==> src/rtl/ann_pkg.sv <==
// Shared constants and state encoding for the ANN MAC result serializer.
package ann_pkg;

    localparam int ANN_MAC_W = 32;
    localparam int ANN_N_MAC = 20;

    typedef enum logic {
        ST_IDLE = 1'b0,
        ST_SEND = 1'b1
    } annState_t;

endpackage

==> src/rtl/ann_mux_nto1.sv <==
// Combinational N-to-1 word select from a flattened bank; an index beyond
// the last channel falls back to channel N_CH-1.
module ann_mux_nto1 #(
    parameter int N_CH   = 20,
    parameter int DATA_W = 32,
    parameter int IDX_W  = 5
) (
    input  logic [N_CH*DATA_W-1:0] iBank,
    input  logic [IDX_W-1:0]       iSel,
    output logic [DATA_W-1:0]      oData
);

    // Word select with last-channel fallback
    always_comb begin
        oData = iBank[(N_CH-1)*DATA_W +: DATA_W];
        for (int k = 0; k < N_CH; k++) begin
            if (iSel == IDX_W'(k)) begin
                oData = iBank[k*DATA_W +: DATA_W];
            end else begin
                oData = oData;
            end
        end
    end

endmodule

==> src/rtl/ann_mac_serializer.sv <==
// Snapshots N_CH MAC results on a load request and streams them out one word
// per accepted handshake, with burst-length control and an overrun flag.
module ann_mac_serializer
    import ann_pkg::*;
#(
    parameter int N_CH   = ANN_N_MAC,
    parameter int DATA_W = ANN_MAC_W,
    parameter int IDX_W  = 5
) (
    input  logic                   iClk,
    input  logic                   iReset,
    input  logic [N_CH*DATA_W-1:0] iMac,
    input  logic                   iLoad,
    input  logic [IDX_W:0]         iNum,
    input  logic                   iReady,
    output logic [DATA_W-1:0]      oData_out,
    output logic [IDX_W-1:0]       oIdx,
    output logic                   oValid,
    output logic                   oLast,
    output logic                   oBusy,
    output logic                   oDone,
    output logic                   oOverrun
);

    localparam logic [IDX_W:0]   CNT_FULL = (IDX_W+1)'(N_CH);
    localparam logic [IDX_W:0]   CNT_ONE  = (IDX_W+1)'(1);
    localparam logic [IDX_W:0]   CNT_ZERO = (IDX_W+1)'(0);
    localparam logic [IDX_W-1:0] IDX_ONE  = IDX_W'(1);
    localparam logic [IDX_W-1:0] IDX_ZERO = IDX_W'(0);

    annState_t             stateR;
    annState_t             stateNextS;
    logic [IDX_W-1:0]      idxR;
    logic [IDX_W-1:0]      idxNextS;
    logic [IDX_W:0]        countR;
    logic [N_CH*DATA_W-1:0] snapR;
    logic                  doneR;
    logic                  overrunR;
    logic                  sendS;
    logic                  lastS;
    logic                  loadAcceptS;
    logic [DATA_W-1:0]     muxDataS;

    // Out-of-range requests (0 or more than N_CH) mean "emit every channel".
    function automatic logic [IDX_W:0] effCount(input logic [IDX_W:0] num);
        if ((num == CNT_ZERO) || (num > CNT_FULL)) begin
            return CNT_FULL;
        end else begin
            return num;
        end
    endfunction

    assign sendS       = (stateR == ST_SEND);
    assign lastS       = sendS && ({1'b0, idxR} == (countR - CNT_ONE));
    assign loadAcceptS = (stateR == ST_IDLE) && iLoad;

    // Next-state and index sequencing
    always_comb begin
        stateNextS = stateR;
        idxNextS   = idxR;
        case (stateR)
            ST_IDLE: begin
                if (iLoad) begin
                    stateNextS = ST_SEND;
                    idxNextS   = IDX_ZERO;
                end else begin
                    stateNextS = ST_IDLE;
                    idxNextS   = IDX_ZERO;
                end
            end
            ST_SEND: begin
                if (iReady && lastS) begin
                    stateNextS = ST_IDLE;
                    idxNextS   = IDX_ZERO;
                end else if (iReady) begin
                    idxNextS   = idxR + IDX_ONE;
                end else begin
                    idxNextS   = idxR;
                end
            end
            default: begin
                stateNextS = ST_IDLE;
                idxNextS   = IDX_ZERO;
            end
        endcase
    end

    // State and index registers
    always_ff @(posedge iClk) begin
        if (iReset) begin
            stateR <= ST_IDLE;
            idxR   <= IDX_ZERO;
        end else begin
            stateR <= stateNextS;
            idxR   <= idxNextS;
        end
    end

    // Burst length, completion pulse and sticky overrun flag
    always_ff @(posedge iClk) begin
        if (iReset) begin
            countR   <= CNT_ZERO;
            doneR    <= 1'b0;
            overrunR <= 1'b0;
        end else begin
            doneR <= sendS && iReady && lastS;
            if (loadAcceptS) begin
                countR   <= effCount(iNum);
                overrunR <= 1'b0;
            end else if (sendS && iLoad) begin
                overrunR <= 1'b1;
            end
        end
    end

    // Snapshot bank; contents are only ever observed through the gated mux
    always_ff @(posedge iClk) begin
        if (loadAcceptS) begin
            snapR <= iMac;
        end
    end

    ann_mux_nto1 #(
        .N_CH   (N_CH),
        .DATA_W (DATA_W),
        .IDX_W  (IDX_W)
    ) uMux (
        .iBank (snapR),
        .iSel  (idxR),
        .oData (muxDataS)
    );

    assign oValid    = sendS;
    assign oBusy     = sendS;
    assign oLast     = lastS;
    assign oIdx      = sendS ? idxR : IDX_ZERO;
    assign oData_out = sendS ? muxDataS : {DATA_W{1'b0}};
    assign oDone     = doneR;
    assign oOverrun  = overrunR;

endmodule

==> config.mk <==
export PLATFORM = asap7
export DESIGN_NAME = ann_mac_serializer
export DESIGN_NICKNAME = d
export VERILOG_FILES = /design/src/rtl/ann_pkg.sv /design/src/rtl/ann_mux_nto1.sv /design/src/rtl/ann_mac_serializer.sv
export SDC_FILE = /design/constraint.sdc
export NUM_CORES = 1
export LEC_CHECK = 0
export BUFFER_PORTS_ARGS = -buffer_cell BUFx2_ASAP7_75t_R
export CAP_MARGIN = 20
export CORE_MARGIN = 1.2
export CORE_UTILIZATION = 60
export CORNER = BC
export CTS_BUF_LIST = BUFx8_ASAP7_75t_R
export DETAILED_ROUTE_END_ITERATION = 6
export PLACE_DENSITY = 0.87
export SETUP_SLACK_MARGIN = 2.0
export SYNTH_ARGS = -nofsm -noshare
export SYNTH_HDL_FRONTEND = slang
export SYNTH_HIERARCHICAL = 1
export SYNTH_MINIMUM_KEEP_SIZE = 0
export SYNTH_SLANG_ARGS = --single-unit
==> constraint.sdc <==
# times in ps, capacitances in fF
create_clock -name iClk -period 1080 [get_ports iClk]
set_clock_uncertainty 20 [all_clocks]
set_input_delay 324 -clock iClk [delete_from_list [all_inputs] [get_ports iClk]]
set_output_delay 324 -clock iClk [all_outputs]
set_load 0.5 [all_outputs]
==> asap7_excerpts/config.mk <==
# Some lines of asap7/config.mk
# The design's config.mk overrides what is set with ?=.
export DONT_USE_CELLS          = *x1p*_ASAP7* *xp*_ASAP7*
export DONT_USE_CELLS          += SDF* ICG*
export IO_PLACER_H             ?= M4
export IO_PLACER_V             ?= M5
export PLACE_DENSITY ?= 0.60
export MIN_ROUTING_LAYER       ?= M2
export MIN_CLK_ROUTING_LAYER   ?= M4
export MAX_ROUTING_LAYER       ?= M7
==> asap7_excerpts/tech.lef <==
# Some lines of asap7/lef/asap7_tech_1x_201209.lef
LAYER M2
  TYPE ROUTING ;
  DIRECTION HORIZONTAL ;
  WIDTH 0.018 ;
  PITCH 0.045 0.036 ;
END M2
LAYER M3
  TYPE ROUTING ;
  DIRECTION VERTICAL ;
  PITCH 0.036 ;
  WIDTH 0.018 ;
END M3
LAYER M4
  TYPE ROUTING ;
  DIRECTION HORIZONTAL ;
  PITCH 0.048 ;
  WIDTH 0.024 ;
END M4
LAYER M5
  TYPE ROUTING ;
  DIRECTION VERTICAL ;
  PITCH 0.048 ;
  WIDTH 0.024 ;
END M5
LAYER M6
  TYPE ROUTING ;
  DIRECTION HORIZONTAL ;
  PITCH 0.064 ;
  WIDTH 0.032 ;
END M6
LAYER M7
  TYPE ROUTING ;
  DIRECTION VERTICAL ;
  PITCH 0.064 ;
  WIDTH 0.032 ;
  TYPE ROUTING ;
  DIRECTION VERTICAL ;
END M7
# Some lines of asap7/lef/asap7sc7p5t_28_R_1x_220121a.lef
SITE asap7sc7p5t
  CLASS CORE ;
  SIZE 0.054 BY 0.270 ;
END asap7sc7p5t
==> asap7_excerpts/setRC.tcl <==
# Some lines of asap7/setRC.tcl
# kohm/um and fF/um, for estimates until the routed wires are extracted.
set_layer_rc -layer M2 -resistance 4.62311E-02 -capacitance 1.84542E-01
set_layer_rc -layer M3 -resistance 3.63251E-02 -capacitance 1.53955E-01
set_layer_rc -layer M4 -resistance 2.03083E-02 -capacitance 1.89434E-01
set_layer_rc -layer M5 -resistance 1.93005E-02 -capacitance 1.71593E-01
set_layer_rc -layer M6 -resistance 1.18619E-02 -capacitance 1.76146E-01
set_layer_rc -layer M7 -resistance 1.25311E-02 -capacitance 1.47030E-01
set_wire_rc -signal -resistance 3.23151E-02 -capacitance 1.73323E-01
set_wire_rc -clock -resistance 5.13971E-02 -capacitance 1.44549E-01
==> asap7_excerpts/cells.lib <==
/* Excerpt of the cell library that the flow read, with its values unchanged. It holds, for a
   selection of cell families, the type with the most instances after synthesis (run 1). It also
   covers part of the worst setup path after synthesis (run 1). Delay tables are given for some arcs
   of that path, cut to the rows and columns near its slews and loads. Of an arc's conditions, only
   those that set its delay on the path are kept. The other tables are samples, cut to their first
   index points. Units and nominal conditions, the same in each file, are given once. Everything
   else is left out. */
/* asap7/lib/NLDM/asap7sc7p5t_AO_RVT_FF_nldm_211120.lib.gz */
library (asap7sc7p5t_AO_RVT_FF_nldm_211120) {
  delay_model : table_lookup;
  capacitive_load_unit (1,ff);
  leakage_power_unit : "1pW";
  time_unit : "1ps";
  voltage_unit : "1V";
  nom_temperature : 0;
  nom_voltage : 0.77;
  operating_conditions (PVT_0P77V_0C) {
    process : 1;
    temperature : 0;
    voltage : 0.77;
  }
  lu_table_template (delay_template_7x7_x1) {
    variable_1 : input_net_transition;
    variable_2 : total_output_net_capacitance;
  }
  power_lut_template (power_template_7x7_x1) {
    variable_1 : input_transition_time;
    variable_2 : total_output_net_capacitance;
  }
  cell (AO21x1_ASAP7_75t_R) {
    area : 0.08748;
    leakage_power () {
      value : 82.0151;
    }
    pin (Y) {
      direction : output;
      function : "(A1 * A2) + (B)";
      max_capacitance : 46.08;
      internal_power () {
        related_pin : "B";
        when : "(!A1 * !A2)";
        rise_power (power_template_7x7_x1) {
          index_1 ("5, 10");
          index_2 ("0.72, 1.44");
          values ( \
            "0.124563, 0.130423", \
            "0.118582, 0.123404" \
          );
        }
      }
    }
    pin (A1) {
      direction : input;
      capacitance : 0.620008;
      rise_capacitance : 0.620008;
      fall_capacitance : 0.611597;
    }
    pin (A2) {
      direction : input;
      capacitance : 0.634173;
      rise_capacitance : 0.634173;
      fall_capacitance : 0.634001;
    }
    pin (B) {
      direction : input;
      capacitance : 0.634463;
      rise_capacitance : 0.626818;
      fall_capacitance : 0.634463;
    }
  }
  cell (AO222x2_ASAP7_75t_R) {
    area : 0.17496;
    pin (Y) {
      direction : output;
      function : "(A1 * A2) + (B1 * B2) + (C1 * C2)";
      max_capacitance : 92.16;
      timing () {
        related_pin : "C2";
        timing_sense : positive_unate;
        timing_type : combinational;
        when : "(A1 * !A2 * B1 * !B2 * C1)";
        cell_fall (delay_template_7x7_x1) {
          index_1 ("5, 10");
          index_2 ("1.44, 2.88");
          values ( \
            "29.0092, 32.1566", \
            "30.2779, 33.4223" \
          );
        }
      }
    }
    pin (A1) {
      direction : input;
      capacitance : 0.612009;
      rise_capacitance : 0.604263;
      fall_capacitance : 0.612009;
    }
    pin (A2) {
      direction : input;
      capacitance : 0.577875;
      rise_capacitance : 0.577875;
      fall_capacitance : 0.577731;
    }
    pin (B1) {
      direction : input;
      capacitance : 0.608173;
      rise_capacitance : 0.601094;
      fall_capacitance : 0.608173;
    }
    pin (B2) {
      direction : input;
      capacitance : 0.561761;
      rise_capacitance : 0.561761;
      fall_capacitance : 0.56087;
    }
    pin (C1) {
      direction : input;
      capacitance : 0.652363;
      rise_capacitance : 0.652363;
      fall_capacitance : 0.652259;
    }
    pin (C2) {
      direction : input;
      capacitance : 0.609353;
      rise_capacitance : 0.609353;
      fall_capacitance : 0.602179;
    }
  }
}
/* asap7/lib/NLDM/asap7sc7p5t_INVBUF_RVT_FF_nldm_220122.lib.gz */
library (asap7sc7p5t_INVBUF_RVT_FF_nldm_211120) {
  lu_table_template (delay_template_7x7_x1) {
    variable_1 : input_net_transition;
    variable_2 : total_output_net_capacitance;
  }
  cell (BUFx3_ASAP7_75t_R) {
    area : 0.08748;
    pin (Y) {
      direction : output;
      function : "A";
      max_capacitance : 92.16;
      timing () {
        related_pin : "A";
        timing_sense : positive_unate;
        timing_type : combinational;
        cell_fall (delay_template_7x7_x1) {
          index_1 ("5, 10, 20");
          index_2 ("1.44, 2.88, 5.76");
          values ( \
            "12.1753, 13.7857, 16.5021", \
            "13.7892, 15.4008, 18.1104", \
            "16.8735, 18.4813, 21.196" \
          );
        }
      }
    }
    pin (A) {
      direction : input;
      capacitance : 0.693513;
      rise_capacitance : 0.693366;
      fall_capacitance : 0.693513;
    }
  }
  cell (INVx1_ASAP7_75t_R) {
    area : 0.04374;
    leakage_power () {
      value : 32.6162;
    }
    pin (Y) {
      direction : output;
      function : "!A";
      max_capacitance : 46.08;
    }
    pin (A) {
      direction : input;
      capacitance : 0.683716;
      rise_capacitance : 0.683678;
      fall_capacitance : 0.683716;
    }
  }
}
/* asap7/lib/NLDM/asap7sc7p5t_OA_RVT_FF_nldm_211120.lib.gz */
library (asap7sc7p5t_OA_RVT_FF_nldm_211120) {
  lu_table_template (delay_template_7x7_x1) {
    variable_1 : input_net_transition;
    variable_2 : total_output_net_capacitance;
  }
  cell (OA21x2_ASAP7_75t_R) {
    area : 0.10206;
    pin (Y) {
      direction : output;
      function : "(A1 * B) + (A2 * B)";
      max_capacitance : 92.16;
      timing () {
        related_pin : "A1";
        timing_sense : positive_unate;
        timing_type : combinational;
        cell_fall (delay_template_7x7_x1) {
          index_1 ("5, 10");
          index_2 ("1.44, 2.88");
          values ( \
            "16.9888, 19.4744", \
            "18.0556, 20.5361" \
          );
        }
      }
    }
    pin (A1) {
      direction : input;
      capacitance : 0.618357;
      rise_capacitance : 0.61012;
      fall_capacitance : 0.618357;
    }
    pin (A2) {
      direction : input;
      capacitance : 0.64849;
      rise_capacitance : 0.64849;
      fall_capacitance : 0.648421;
    }
    pin (B) {
      direction : input;
      capacitance : 0.636321;
      rise_capacitance : 0.636321;
      fall_capacitance : 0.629252;
    }
  }
}
/* asap7/lib/NLDM/asap7sc7p5t_SIMPLE_RVT_FF_nldm_211120.lib.gz */
library (asap7sc7p5t_SIMPLE_RVT_FF_nldm_250407) {
  lu_table_template (delay_template_7x7) {
    variable_1 : input_net_transition;
    variable_2 : total_output_net_capacitance;
  }
  cell (AND2x2_ASAP7_75t_R) {
    area : 0.08748;
    pin (Y) {
      direction : output;
      function : "(A * B)";
      max_capacitance : 92.16;
      timing () {
        related_pin : "B";
        timing_sense : positive_unate;
        timing_type : combinational;
        cell_fall (delay_template_7x7) {
          index_1 ("5, 10, 20");
          index_2 ("1.44, 2.88");
          values ( \
            "13.9294, 16.1726", \
            "15.5715, 17.8149", \
            "18.7696, 20.9977" \
          );
        }
      }
    }
    pin (A) {
      direction : input;
      capacitance : 0.565527;
      rise_capacitance : 0.565527;
      fall_capacitance : 0.554236;
    }
    pin (B) {
      direction : input;
      capacitance : 0.577011;
      rise_capacitance : 0.576139;
      fall_capacitance : 0.577011;
    }
  }
  cell (AND3x1_ASAP7_75t_R) {
    area : 0.08748;
    cell_leakage_power : 64.4823;
    leakage_power () {
      value : 64.4823;
    }
    pin (Y) {
      direction : output;
      function : "(A * B * C)";
      max_capacitance : 46.08;
    }
    pin (A) {
      direction : input;
      capacitance : 0.653322;
      rise_capacitance : 0.652422;
      fall_capacitance : 0.653322;
    }
    pin (B) {
      direction : input;
      capacitance : 0.612447;
      rise_capacitance : 0.612447;
      fall_capacitance : 0.601276;
    }
    pin (C) {
      direction : input;
      capacitance : 0.645417;
      rise_capacitance : 0.645417;
      fall_capacitance : 0.633478;
    }
  }
  cell (NOR2x2_ASAP7_75t_R) {
    area : 0.1458;
    pin (Y) {
      direction : output;
      function : "(!A * !B)";
      max_capacitance : 92.16;
      timing () {
        related_pin : "A";
        timing_sense : negative_unate;
        timing_type : combinational;
        cell_fall (delay_template_7x7) {
          index_1 ("20, 40");
          index_2 ("2.88, 5.76");
          values ( \
            "13.02, 16.8879", \
            "16.8085, 21.8272" \
          );
        }
      }
    }
    pin (A) {
      direction : input;
      capacitance : 2.10831;
      rise_capacitance : 2.03878;
      fall_capacitance : 2.10831;
    }
    pin (B) {
      direction : input;
      capacitance : 2.22658;
      rise_capacitance : 2.22658;
      fall_capacitance : 2.22236;
    }
  }
  cell (OR3x1_ASAP7_75t_R) {
    area : 0.08748;
    pin (Y) {
      direction : output;
      function : "(A) + (B) + (C)";
      max_capacitance : 46.08;
      timing () {
        related_pin : "A";
        timing_sense : positive_unate;
        timing_type : combinational;
        cell_fall (delay_template_7x7) {
          index_1 ("5, 10");
          index_2 ("0.72, 1.44");
          values ( \
            "17.9991, 20.5635", \
            "19.2306, 21.7854" \
          );
        }
      }
    }
    pin (A) {
      direction : input;
      capacitance : 0.653695;
      rise_capacitance : 0.653695;
      fall_capacitance : 0.652467;
    }
    pin (B) {
      direction : input;
      capacitance : 0.613187;
      rise_capacitance : 0.60146;
      fall_capacitance : 0.613187;
    }
    pin (C) {
      direction : input;
      capacitance : 0.646268;
      rise_capacitance : 0.633163;
      fall_capacitance : 0.646268;
    }
  }
}
/* asap7/lib/NLDM/asap7sc7p5t_SEQ_RVT_FF_nldm_220123.lib */
library (asap7sc7p5t_SEQ_RVT_FF_nldm_220123) {
  lu_table_template (delay_template_7x7) {
    variable_1 : input_net_transition;
    variable_2 : total_output_net_capacitance;
  }
  power_lut_template (passive_power_template_7x1) {
    variable_1 : input_transition_time;
  }
  cell (DFFHQNx1_ASAP7_75t_R) {
    area : 0.2916;
    leakage_power () {
      value : 150.698;
    }
    pin (QN) {
      direction : output;
      function : "IQN";
      max_capacitance : 46.08;
      timing () {
        related_pin : "CLK";
        timing_sense : non_unate;
        timing_type : rising_edge;
        cell_rise (delay_template_7x7) {
          index_1 ("5, 10, 20");
          index_2 ("2.88, 5.76");
          values ( \
            "42.5329, 51.6495", \
            "44.0722, 53.2093", \
            "46.6707, 55.7888" \
          );
        }
      }
    }
    pin (CLK) {
      direction : input;
      capacitance : 0.52201;
      rise_capacitance : 0.517449;
      fall_capacitance : 0.52201;
      internal_power () {
        when : "(!D * !QN)";
        fall_power (passive_power_template_7x1) {
          index_1 ("5, 10");
          values ( \
            "0.729938, 0.724046" \
          );
        }
      }
    }
    pin (D) {
      direction : input;
      capacitance : 0.62135;
      rise_capacitance : 0.62135;
      fall_capacitance : 0.619256;
    }
    ff (IQN,IQNN) {
      clocked_on : "CLK";
      next_state : "!D";
    }
  }
}
After elaboration in Yosys (flattened, before gate mapping):

Cells that the tools add are included.

* bits in registers: 654
* bits of input ports: 650
* output and inout bits: 42
* word-level logic and storage cells: 70

* add/subtract/negate cells: 2
* magnitude comparators: 1
* equal/unequal tests: 21
* muxes and demuxes: 29
* bitwise gates (word level): 1
* reductions and logical operators: 10

Operators with widths (number)
* $mux 32: 21
* $eq 5x4->1 const B: 8
* $eq 5x3->1 const B: 4
* $eq 5x5->1 const B: 4
* $mux 5: 3
* $eq 5x2->1 const B: 2
* $pmux 5 s2: 1
* $eq 5x6->1: 1
* $gt 6x5->1 const B: 1
* $logic_and 1x1->1: 6
* $logic_not 6->1: 1
* $mux 6: 1
* $sub 6x1->6 const B: 1
* $add 5x1->5 const B: 1
* $eq 5x1->1 const B: 1
* $logic_not 5->1: 1
* $ne 3x2->1 const B: 1
* $mux 1: 2
* $pmux 1 s2: 1
* $reduce_or 2->1: 1
* $logic_or 1x1->1: 1
* $not 1->1: 1

Longest topological paths before layout:

Gate-level depths: netlist (run 1).

* depth in word-level cells: 22
* gate-level depth with buffers: 13
* gate-level depth less buffers: 11

Hierarchy:

Netlist (run 1), hierarchy kept.

By module, submodules not included
* ann_mac_serializer: instances 1, cells each 2902, area each 356.714 µm², seq. area each 190.415 µm²
* ann_mux_nto1: instances 1, cells each 782, area each 84.841 µm², seq. area each 0.000 µm²

Worst setup path after synthesis (run 1):

No wires, ideal clock.

* path kind: flip-flop to output port
* start point: register idxR[4]
* end point: output oData_out[30]
* arrival time: 293.9 ps
* required time: 736.0 ps
* setup slack: 442.1 ps
* stages on the path, launching flop included: 14
* buffers on the path: 2
* path through: DFFHQNx1 INVx1 BUFx6f INVx4 AND5x2 NOR2x2 BUFx3 OA211x2 AO21x1 OA21x2 OA21x2 OR3x1 AO222x2 AND2x2

* longest elaborated chain between the ends: 22
* elaborated cells on any way between the ends: 41
* classes of those cells: eq/ne (19); mux (21); reduce/logical (1)

Ends and longest elaborated chain
* start, declared: RTL line ann_mac_serializer.sv:33 `logic [IDX_W-1:0] idxR;`
* start signal, assigned: RTL line ann_mac_serializer.sv:95 `idxR <= idxNextS;`
* $logic_not 5->1: RTL line ann_mux_nto1.sv:17 `if (iSel == IDX_W'(k)) begin`
* $mux 32 (19 in series): RTL line ann_mux_nto1.sv:17
* $mux 32 *: RTL line ann_mux_nto1.sv:17
* named net muxDataS[30]: RTL line ann_mac_serializer.sv:42 `logic [DATA_W-1:0] muxDataS;`
* $mux 32 *: RTL line ann_mac_serializer.sv:137 `assign oData_out = sendS ? muxDataS : {DATA_W{1'b0}};`
* end, declared: RTL line ann_mac_serializer.sv:16 `output logic [DATA_W-1:0] oData_out,`

Mark *: on every way through the listed nets, which the timed path passes. The rest lies on a longest branch.

Worst setup path after layout (run 1):

* start point: register idxR[2]
* end point: output oData_out[27]

Same word-level chain as after synthesis.

The excerpt's cells in the synthesized netlist (run 1):

Cells by type
* AO21x1: number 739, area of all instances 64.648 µm²
* INVx1: number 655, area of all instances 28.650 µm²
* DFFHQNx1: number 653, area of all instances 190.415 µm²
* AND3x1: number 644, area of all instances 56.337 µm²
* OA21x2: number 164, area of all instances 16.738 µm²
* OR3x1: number 73, area of all instances 6.386 µm²
* AND2x2: number 65, area of all instances 5.686 µm²
* AO222x2: number 64, area of all instances 11.197 µm²
* BUFx3: number 21, area of all instances 1.837 µm²
* NOR2x2: number 1, area of all instances 0.146 µm²
* other types (26): number 605, area of all instances 59.516 µm²
* all cells: number 3684, area of all instances 441.555 µm²

Worst setup path after synthesis (run 1), arc by arc:

No wires, ideal clock.

* path kind: flip-flop to output port
* launch clock arrival: 0.0 ps

Arc by arc
* DFFHQNx1: arc CLK to QN, edges rise to rise, input slew 0.0 ps, load 4.60 fF, cell delay 46.4 ps
* INVx1: arc A to Y, edges rise to fall, input slew 35.5 ps, load 2.52 fF, cell delay 16.4 ps
* BUFx6f: arc A to Y, edges fall to fall, input slew 20.3 ps, load 9.21 fF, cell delay 19.8 ps
* INVx4: arc A to Y, edges fall to rise, input slew 11.5 ps, load 6.58 fF, cell delay 9.7 ps
* AND5x2: arc E to Y, edges rise to rise, input slew 12.7 ps, load 5.07 fF, cell delay 36.0 ps
* NOR2x2: arc A to Y, edges rise to fall, input slew 23.0 ps, load 2.94 fF, cell delay 13.7 ps
* BUFx3: arc A to Y, edges fall to fall, input slew 15.1 ps, load 4.31 fF, cell delay 18.3 ps
* OA211x2: arc C to Y, edges fall to fall, input slew 10.6 ps, load 0.61 fF, cell delay 27.2 ps
* AO21x1: arc A1 to Y, edges fall to fall, input slew 9.2 ps, load 0.62 fF, cell delay 15.2 ps
* OA21x2: arc A1 to Y, edges fall to fall, input slew 6.7 ps, load 0.62 fF, cell delay 15.9 ps
* OA21x2: arc A1 to Y, edges fall to fall, input slew 6.2 ps, load 0.65 fF, cell delay 15.9 ps
* OR3x1: arc A to Y, edges fall to fall, input slew 6.2 ps, load 0.60 fF, cell delay 17.9 ps
* AO222x2: arc C2 to Y, edges fall to fall, input slew 8.0 ps, load 0.58 fF, cell delay 27.9 ps
* AND2x2: arc B to Y, edges fall to fall, input slew 9.0 ps, load 0.50 fF, cell delay 13.8 ps

* arrival time: 293.9 ps
* required time: 736.0 ps
* setup slack: 442.1 ps

==> metrics.csv, run 1 <==
metric,value,unit
IO Pins,692,
Final Hold Vio Count,0,
GP Congestion,0.617,
final setup vio count,0,
M2 WL,4000,um
Cells after DPL,4313,
Initial Util,61.1,%
M3 wire len,6130,um
RR Startpoint,oBusy$_SDFF_PP0_,
Die X-Extent,29.5,um
unrepaired setup endpoints after global routing,false,
Syn Nets,4334,
FMAX,1.08,GHz
"Reg clk slew, reported paths",12,ps
hold buffers post-CTS,0,
most frequent cells in the layout,"739 x AO21x1, 690 x BUFx2, 683 x INVx1, 652 x DFFHQNx1, 644 x AND3x1",
IO buf count,691,
Syn-to-layout area delta,12.4,%
fin area,496,um^2
total gr overflow,0,
CP Capture Type,output pin,
WL/cell,3.00,um
Routed Antenna Nets,0,
total CTS buffers,76,
final sum of negative setup slack,0,ps
run status,"complete, but fails checks",
grt M2 use,37.4,%
depth of the most critical reg-to-reg path,5,
FF-to-FF End,snapR[359]$_DFFE_PP_,
Die Y,29.5,um
Clock H-tree levels,3,
Placed Area,477,um^2
CP Launch Type,flop,
Post-Syn Instances,3684,
syn avg cell area,0.120,um^2
vias,36500,
violated checks,max-slew violations,
Clock Latency Late Sink,69,ps
M4 Use GR,7.85,%
hold path cells,1,
Hold Crit Class,reg -> reg,
final setup margin,151,ps
Post-route DRC,0,
crit share post-route,86.0,%
Pwr per Cell Area,4690,nW/um^2
Hold WS,22.6,ps
Worst Path Max Fanout,39,
die area,872,um^2
Worst R2R Setup Slack,564,ps
root buffer selected by CTS,BUFx8,
Clock Path Buffers,3,
routed wire length,13300,um
grt M3 use,33.4,%
Ys Warns,33,
Lkg Pwr,306,nW
drt via density,8.21,
Pre-Repair DR Iteration Count,6,
Tot Pwr,2.33,mW
"commonest non-fill, non-tap cell in the layout",AO21x1,
first-pass GRT wire length,18500,um
Mapped Area,442,um^2
Final Critical Period,929,ps
Core Rows,99,
peak supply drop,2260,uV
"Worst Path Class, Setup",reg -> out,
Slew HR,-1.56,%
"FF+latch count, synth",653,
library cells used by synthesis,36,
post-CTS setup buffers,0,
dpl hpwl,9940,um
HP Start,countR[3]$_SDFFE_PP0P_,
required time of the critical path,736,ps
GRT busiest layer,M2,
"Seq/Total Area, Yosys",43.1,%
Slew @ Worst Pin,325,ps
critical path arrival,585,ps
Finished Layout Cells,4446,
M4 wire length,2350,um
Post-Place Worst Slack,229,ps
CTS sink cnt,653,
CTS tree,built,
"Core Util, Final",68.7,%
Hold EP,countR[3]$_SDFFE_PP0P_,
Layout Nets,4800,
Max Cap Viol,0,
CTS resizes,0,
number of global-route vias before repair,30800,
Final Max Slew Viols,50,
largest net degree at the start of global routing,213,
n_diodes,0,
initial drt markers,1423,
overall global routing resource usage,17.3,%
share of cells above drive strength 1,29.2,%
core area,723,um^2
[routing by layer]
| metal | vias to the layer above | part of all wire, % |
|---|---|---|
| M1 | 13500 | - |
| M4 | 581 | 18 |
| M6 | 0 | 0.030 |
| M3 | 3740 | 46 |
| M2 | 18700 | 30 |
| M7 | - | 0 |
| M5 | 6 | 6.2 |
[sequential cells by signal, summed over array words and instances, names as in the netlist]
name and flops:
countR 5, idxR 5, oBusy 1, oDone 1, oOverrun 1, snapR 640
[where the power goes]
group	internal [mW]	switching, mW
clock network	0.383	0.329
registers	1.08	0.0373
logic	0.247	0.249
total	1.71	0.616
[cell usage after synthesis]
cell      number  area [um^2]
AND4x1         7        0.714
OR2x2         33         2.89
AO22x1        65         8.53
DFFHQNx1     653          190
AOI211x1       1        0.175
INVx1        655         28.6
AO221x1       65         9.48
AO222x2       64         11.2
OA211x2       70         8.16
NAND3x1        2        0.321
OR4x1          5        0.510
XOR2x2         2        0.321
OAI21x1        2        0.233
BUFx4f         1        0.117
OAI22x1        3        0.437
BUFx2        296         21.6
OA21x2       164         16.7
INVx2          4        0.233
INVx4          1       0.0875
OR3x2          2        0.204
OR3x1         73         6.39
AND5x2         3        0.875
NOR2x2         1        0.146
AO221x2        1        0.160
NAND2x1        9        0.787
AND5x1         2        0.233
OR5x1          2        0.233
AND4x2         2        0.233
XNOR2x2        2        0.321
NOR3x1         2        0.321
AND3x1       644         56.3
BUFx3         21         1.84
AO21x1       739         64.6
BUFx6f         6        0.875
AND2x2        65         5.69
NOR2x1        17         1.49
[final cells by class]
type	count	area, um^2
Inverter	660	29.0
Clock inverter	36	1.76
Fill cell	3768	227
Clock buffer	90	15.7
Timing Repair Buffer	712	54.5
Multi-Input combinational cell	2047	198
Sequential cell	653	190
Tap cell	248	7.23
[worst max path at each step]
stage / startpoint / end / slack (ps) / cells after the start
4_1_cts: idxR[2]$_SDFFE_PP0P_ / oData_out[4] / 154 / 8
2_1_floorplan: idxR[4]$_SDFFE_PP0P_ / oData_out[30] / 442 / 13
3_3_place_gp: idxR[2]$_SDFFE_PP0P_ / oData_out[27] / 233 / 8
3_5_place_dp: idxR[2]$_SDFFE_PP0P_ / oData_out[4] / 229 / 8
6_report: idxR[2]$_SDFFE_PP0P_ / oData_out[27] / 151 / 8
5_1_grt: idxR[2]$_SDFFE_PP0P_ / oData_out[10] / 136 / 8
[worst max-delay path, stage by stage (launching register included)]
cell      delay (ps)
DFFHQNx1          51
INVx1             37
NOR2x1            84
AND4x1           104
NOR2x1           121
OA21x2            38
AO222x2           31
AND2x2            16
BUFx2             15
[kinds of logic (layout without fill, tap and decap cells)]
kind of cell | after synthesis | count (layout) | synth area share [%]
DFF | 653 | 653 | 43.1
AOI/OAI and AO/OA | 1174 | 1174 | 27.1
and+or+nand+nor | 869 | 869 | 17.5
buffers and inverters | 984 | 1498 | 12.1
xor gates and xnor gates | 4 | 4 | 0.145
Power figures use the tool's default switching activity.
==> inputs of run 2 (changes only) <==
--- a/config.mk
+++ b/config.mk
@@ -5,6 +5,7 @@
 export SDC_FILE = /design/constraint.sdc
 export NUM_CORES = 1
 export LEC_CHECK = 0
+export ABC_AREA = 1
 export BUFFER_PORTS_ARGS = -buffer_cell BUFx2_ASAP7_75t_R
 export CAP_MARGIN = 20
 export CORE_MARGIN = 1.2
@@ -12,7 +13,7 @@
 export CORNER = BC
 export CTS_BUF_LIST = BUFx8_ASAP7_75t_R
 export DETAILED_ROUTE_END_ITERATION = 6
-export PLACE_DENSITY = 0.87
+export PLACE_DENSITY = 0.86
 export SETUP_SLACK_MARGIN = 2.0
 export SYNTH_ARGS = -nofsm -noshare
 export SYNTH_HDL_FRONTEND = slang
==> run 2 against run 1 <==
Net effect: the run still ends with max-slew violations unresolved; sequential power increased by 5%; synthesized cell count increased by 19%; worst setup slack got worse by 72 ps; sequential cell count unchanged; critical path depth increased by 13; clock-buffer cell count increased by 5; wire length increased by 5.0%; critical path type unchanged; critical endpoint is now oData_out[9]; largest power group unchanged; highest routed layer is now M7.
==> metrics.csv, run 2 <==
metric,value,unit
run status,"complete, but fails checks",
violated checks,max-slew violations,
Die Y,31.3,um
Mapped Area,500,um^2
CTS sink cnt,653,
M3 wire len,6080,um
Syn-to-layout area delta,11.0,%
cell taking the most area after synthesis,DFFHQNx1,
Final Hold Vio Count,0,
"Worst Path Class, Setup",reg -> out,
crit share post-route,92.7,%
top flop regs,"snapR: 640 flops, countR: 5 flops, idxR: 5 flops",
cell breakdown of the critical path,INVx1 > INVx1 > NOR2x2 > NAND2x2 > NOR2x1 > INVx1 > BUFx3 > NOR2x1 > OAI21x1 > AOI21x1 > OAI21x1 > AOI21x1 > OAI21x1 > AOI21x1 > OAI21x1 > AOI21x1 > OAI21x1 > AOI21x1 > OAI21x1 > AND2x2 > BUFx2,
routed wire length,14000,um
die area,977,um^2
WL/cell,2.71,um
Cells after DPL,5027,
M4 wire length,2390,um
"FF+latch count, synth",653,
switch share,29.5,%
critical path arrival,657,ps
CP Capture Type,output pin,
post-CTS setup buffers,0,
register bank with the most flops,snapR,
largest net degree at the start of global routing,201,
critical path's top delay family,simple AND/OR/NAND/NOR gates,
syn avg cell area,0.114,um^2
Buf/Inv on CP,5,
area share of the largest cell type after synthesis,38.1,%
Post-Syn Instances,4391,
final setup vio count,0,
Final Max Slew Viols,149,
total CTS buffers,76,
"Seq/Total Area, Yosys",38.1,%
CP Launch Type,flop,
GP Congestion,0.684,
dpl hpwl,10500,um
library cells used by synthesis,34,
CTS tree,built,
Layout Nets,5493,
Clock H-tree levels,3,
"Reg clk slew, reported paths",11,ps
max reg flops,640,
ys flop type,DFFHQNx1,
Hold WS,25.2,ps
Syn Nets,5041,
"commonest non-fill, non-tap cell in the layout",INVx1,
CTS resizes,0,
Final Critical Period,1001,ps
Clock Path Buffers,3,
vias,40200,
number of global-route vias before repair,35200,
final setup margin,79.1,ps
Die X-Extent,31.3,um
IO buf count,691,
total gr overflow,0,
Max Cap Viol,0,
peak supply drop,1560,uV
Worst Path Max Fanout,34,
initial drt markers,1252,
Ys Warns,33,
part of the power in combinational logic,27.4,%
Initial Util,60.6,%
Post-Place Worst Slack,170,ps
n_diodes,0,
core area,824,um^2
"Async S/R FF share, synth",0,%
Routed Antenna Nets,0,
Core Rows,106,
required time of the critical path,736,ps
Clock Latency Late Sink,70,ps
Pwr per Cell Area,4800,nW/um^2
IO Pins,692,
most frequent cells in the layout,"816 x INVx1, 744 x AO21x1, 690 x BUFx2, 652 x DFFHQNx1, 645 x AND3x1",
final sum of negative setup slack,0,ps
Post-route DRC,0,
FMAX,0.999,GHz
Hold Crit Class,reg -> reg,
Slew @ Worst Pin,467,ps
synth cell count leaders,"802 x INVx1, 744 x AO21x1, 653 x DFFHQNx1, 646 x AND3x1, 304 x BUFx2",
Lkg Pwr,338,nW
Worst path max stage delay,69,ps
Seq pwr share,44.4,%
overall global routing resource usage,16.5,%
most frequent CP cell,OAI21x1,
CP max stage cell,NOR2x1,
share of cells above drive strength 1,23.4,%
# fillers,4212,
Int Pwr,1.87,mW
hold buffers post-CTS,0,
Slew HR,-45.8,%
Tot Pwr,2.66,mW
first-pass GRT wire length,20000,um
Finished Layout Cells,5162,
Pre-Repair DR Iteration Count,4,
drt via density,7.78,
root buffer selected by CTS,BUFx8,
part of the power in the clock network,28.2,%
unrepaired setup endpoints after global routing,false,
total net switching power,0.786,mW
top post-synthesis cells by area,"DFFHQNx1 38%, AO21x1 13%, AND3x1 11%",
top-count cell post-synth,INVx1,
M2 WL,4550,um
[run 2: layout make-up]
cell class	instances	area [um^2]	share of cell area, %
flip-flops and latches	653	190	34.3
multi-input cells	2571	246	44.4
repair buffers	729	55.5	10.0
clock buffers	95	16.6	3.00
inverters	812	35.9	6.47
clock inverters	36	2.13	0.384
well taps	266	7.76	1.40
[run 2: per-layer routing]
layer,global-route usage (%),part of all wire (%)
M2,38.0,33
M3,30.1,43
M4,6.62,17
M5,6.62,6.6
M6,0.0701,0.057
M7,0.320,0.22
[run 2: kinds of logic (layout without fill, tap and decap cells)]
kind of cell	after synthesis	count (layout)	share of synthesized area, %
compound gates	1371	1371	27.4
simple gates	1196	1196	21.7
buf+inv	1167	1672	12.6
flops	653	653	38.1
xor+xnor	4	4	0.134
[run 2: power by group through the flow]
stage,Combinational [mW],Clock (mW),Sequential [mW]
after floorplan,0.574,0,1.20
after global routing,0.752,0.774,1.19
after detailed placement,0.710,0,1.21
after CTS,0.714,0.747,1.18
after global placement,0.705,0,1.20
final,0.729,0.751,1.18
[run 2: final timing paths]
check                                     startpoint              endpoint  slack (ps)  cells after the start
worst max register to register      oBusy$_SDFF_PP0_  snapR[301]$_DFFE_PP_         563                      5
worst max-delay path            idxR[1]$_SDFFE_PP0P_          oData_out[9]          79                     21
worst min register to register  snapR[515]$_DFFE_PP_  snapR[515]$_DFFE_PP_          25                      2
worst min-delay path            snapR[515]$_DFFE_PP_  snapR[515]$_DFFE_PP_          25                      2
[run 2: through the flow]
| stage | area (um^2) | util (%) |
|---|---|---|
| CTS | 553 | 67.2 |
| global placement | 534 | 64.8 |
| detailed placement | 535 | 64.9 |
| finish | 555 | 67.3 |
| floorplan | 500 | - |
| global route | 555 | 67.3 |
[run 2: worst register-to-register path, delay by kind of cell, from the launching register on]
family	cells	stage delay, ps
and+or+nand+nor	1	151
DFF	1	64
AOI/OAI and AO/OA	1	14
buffers and inverters	3	259
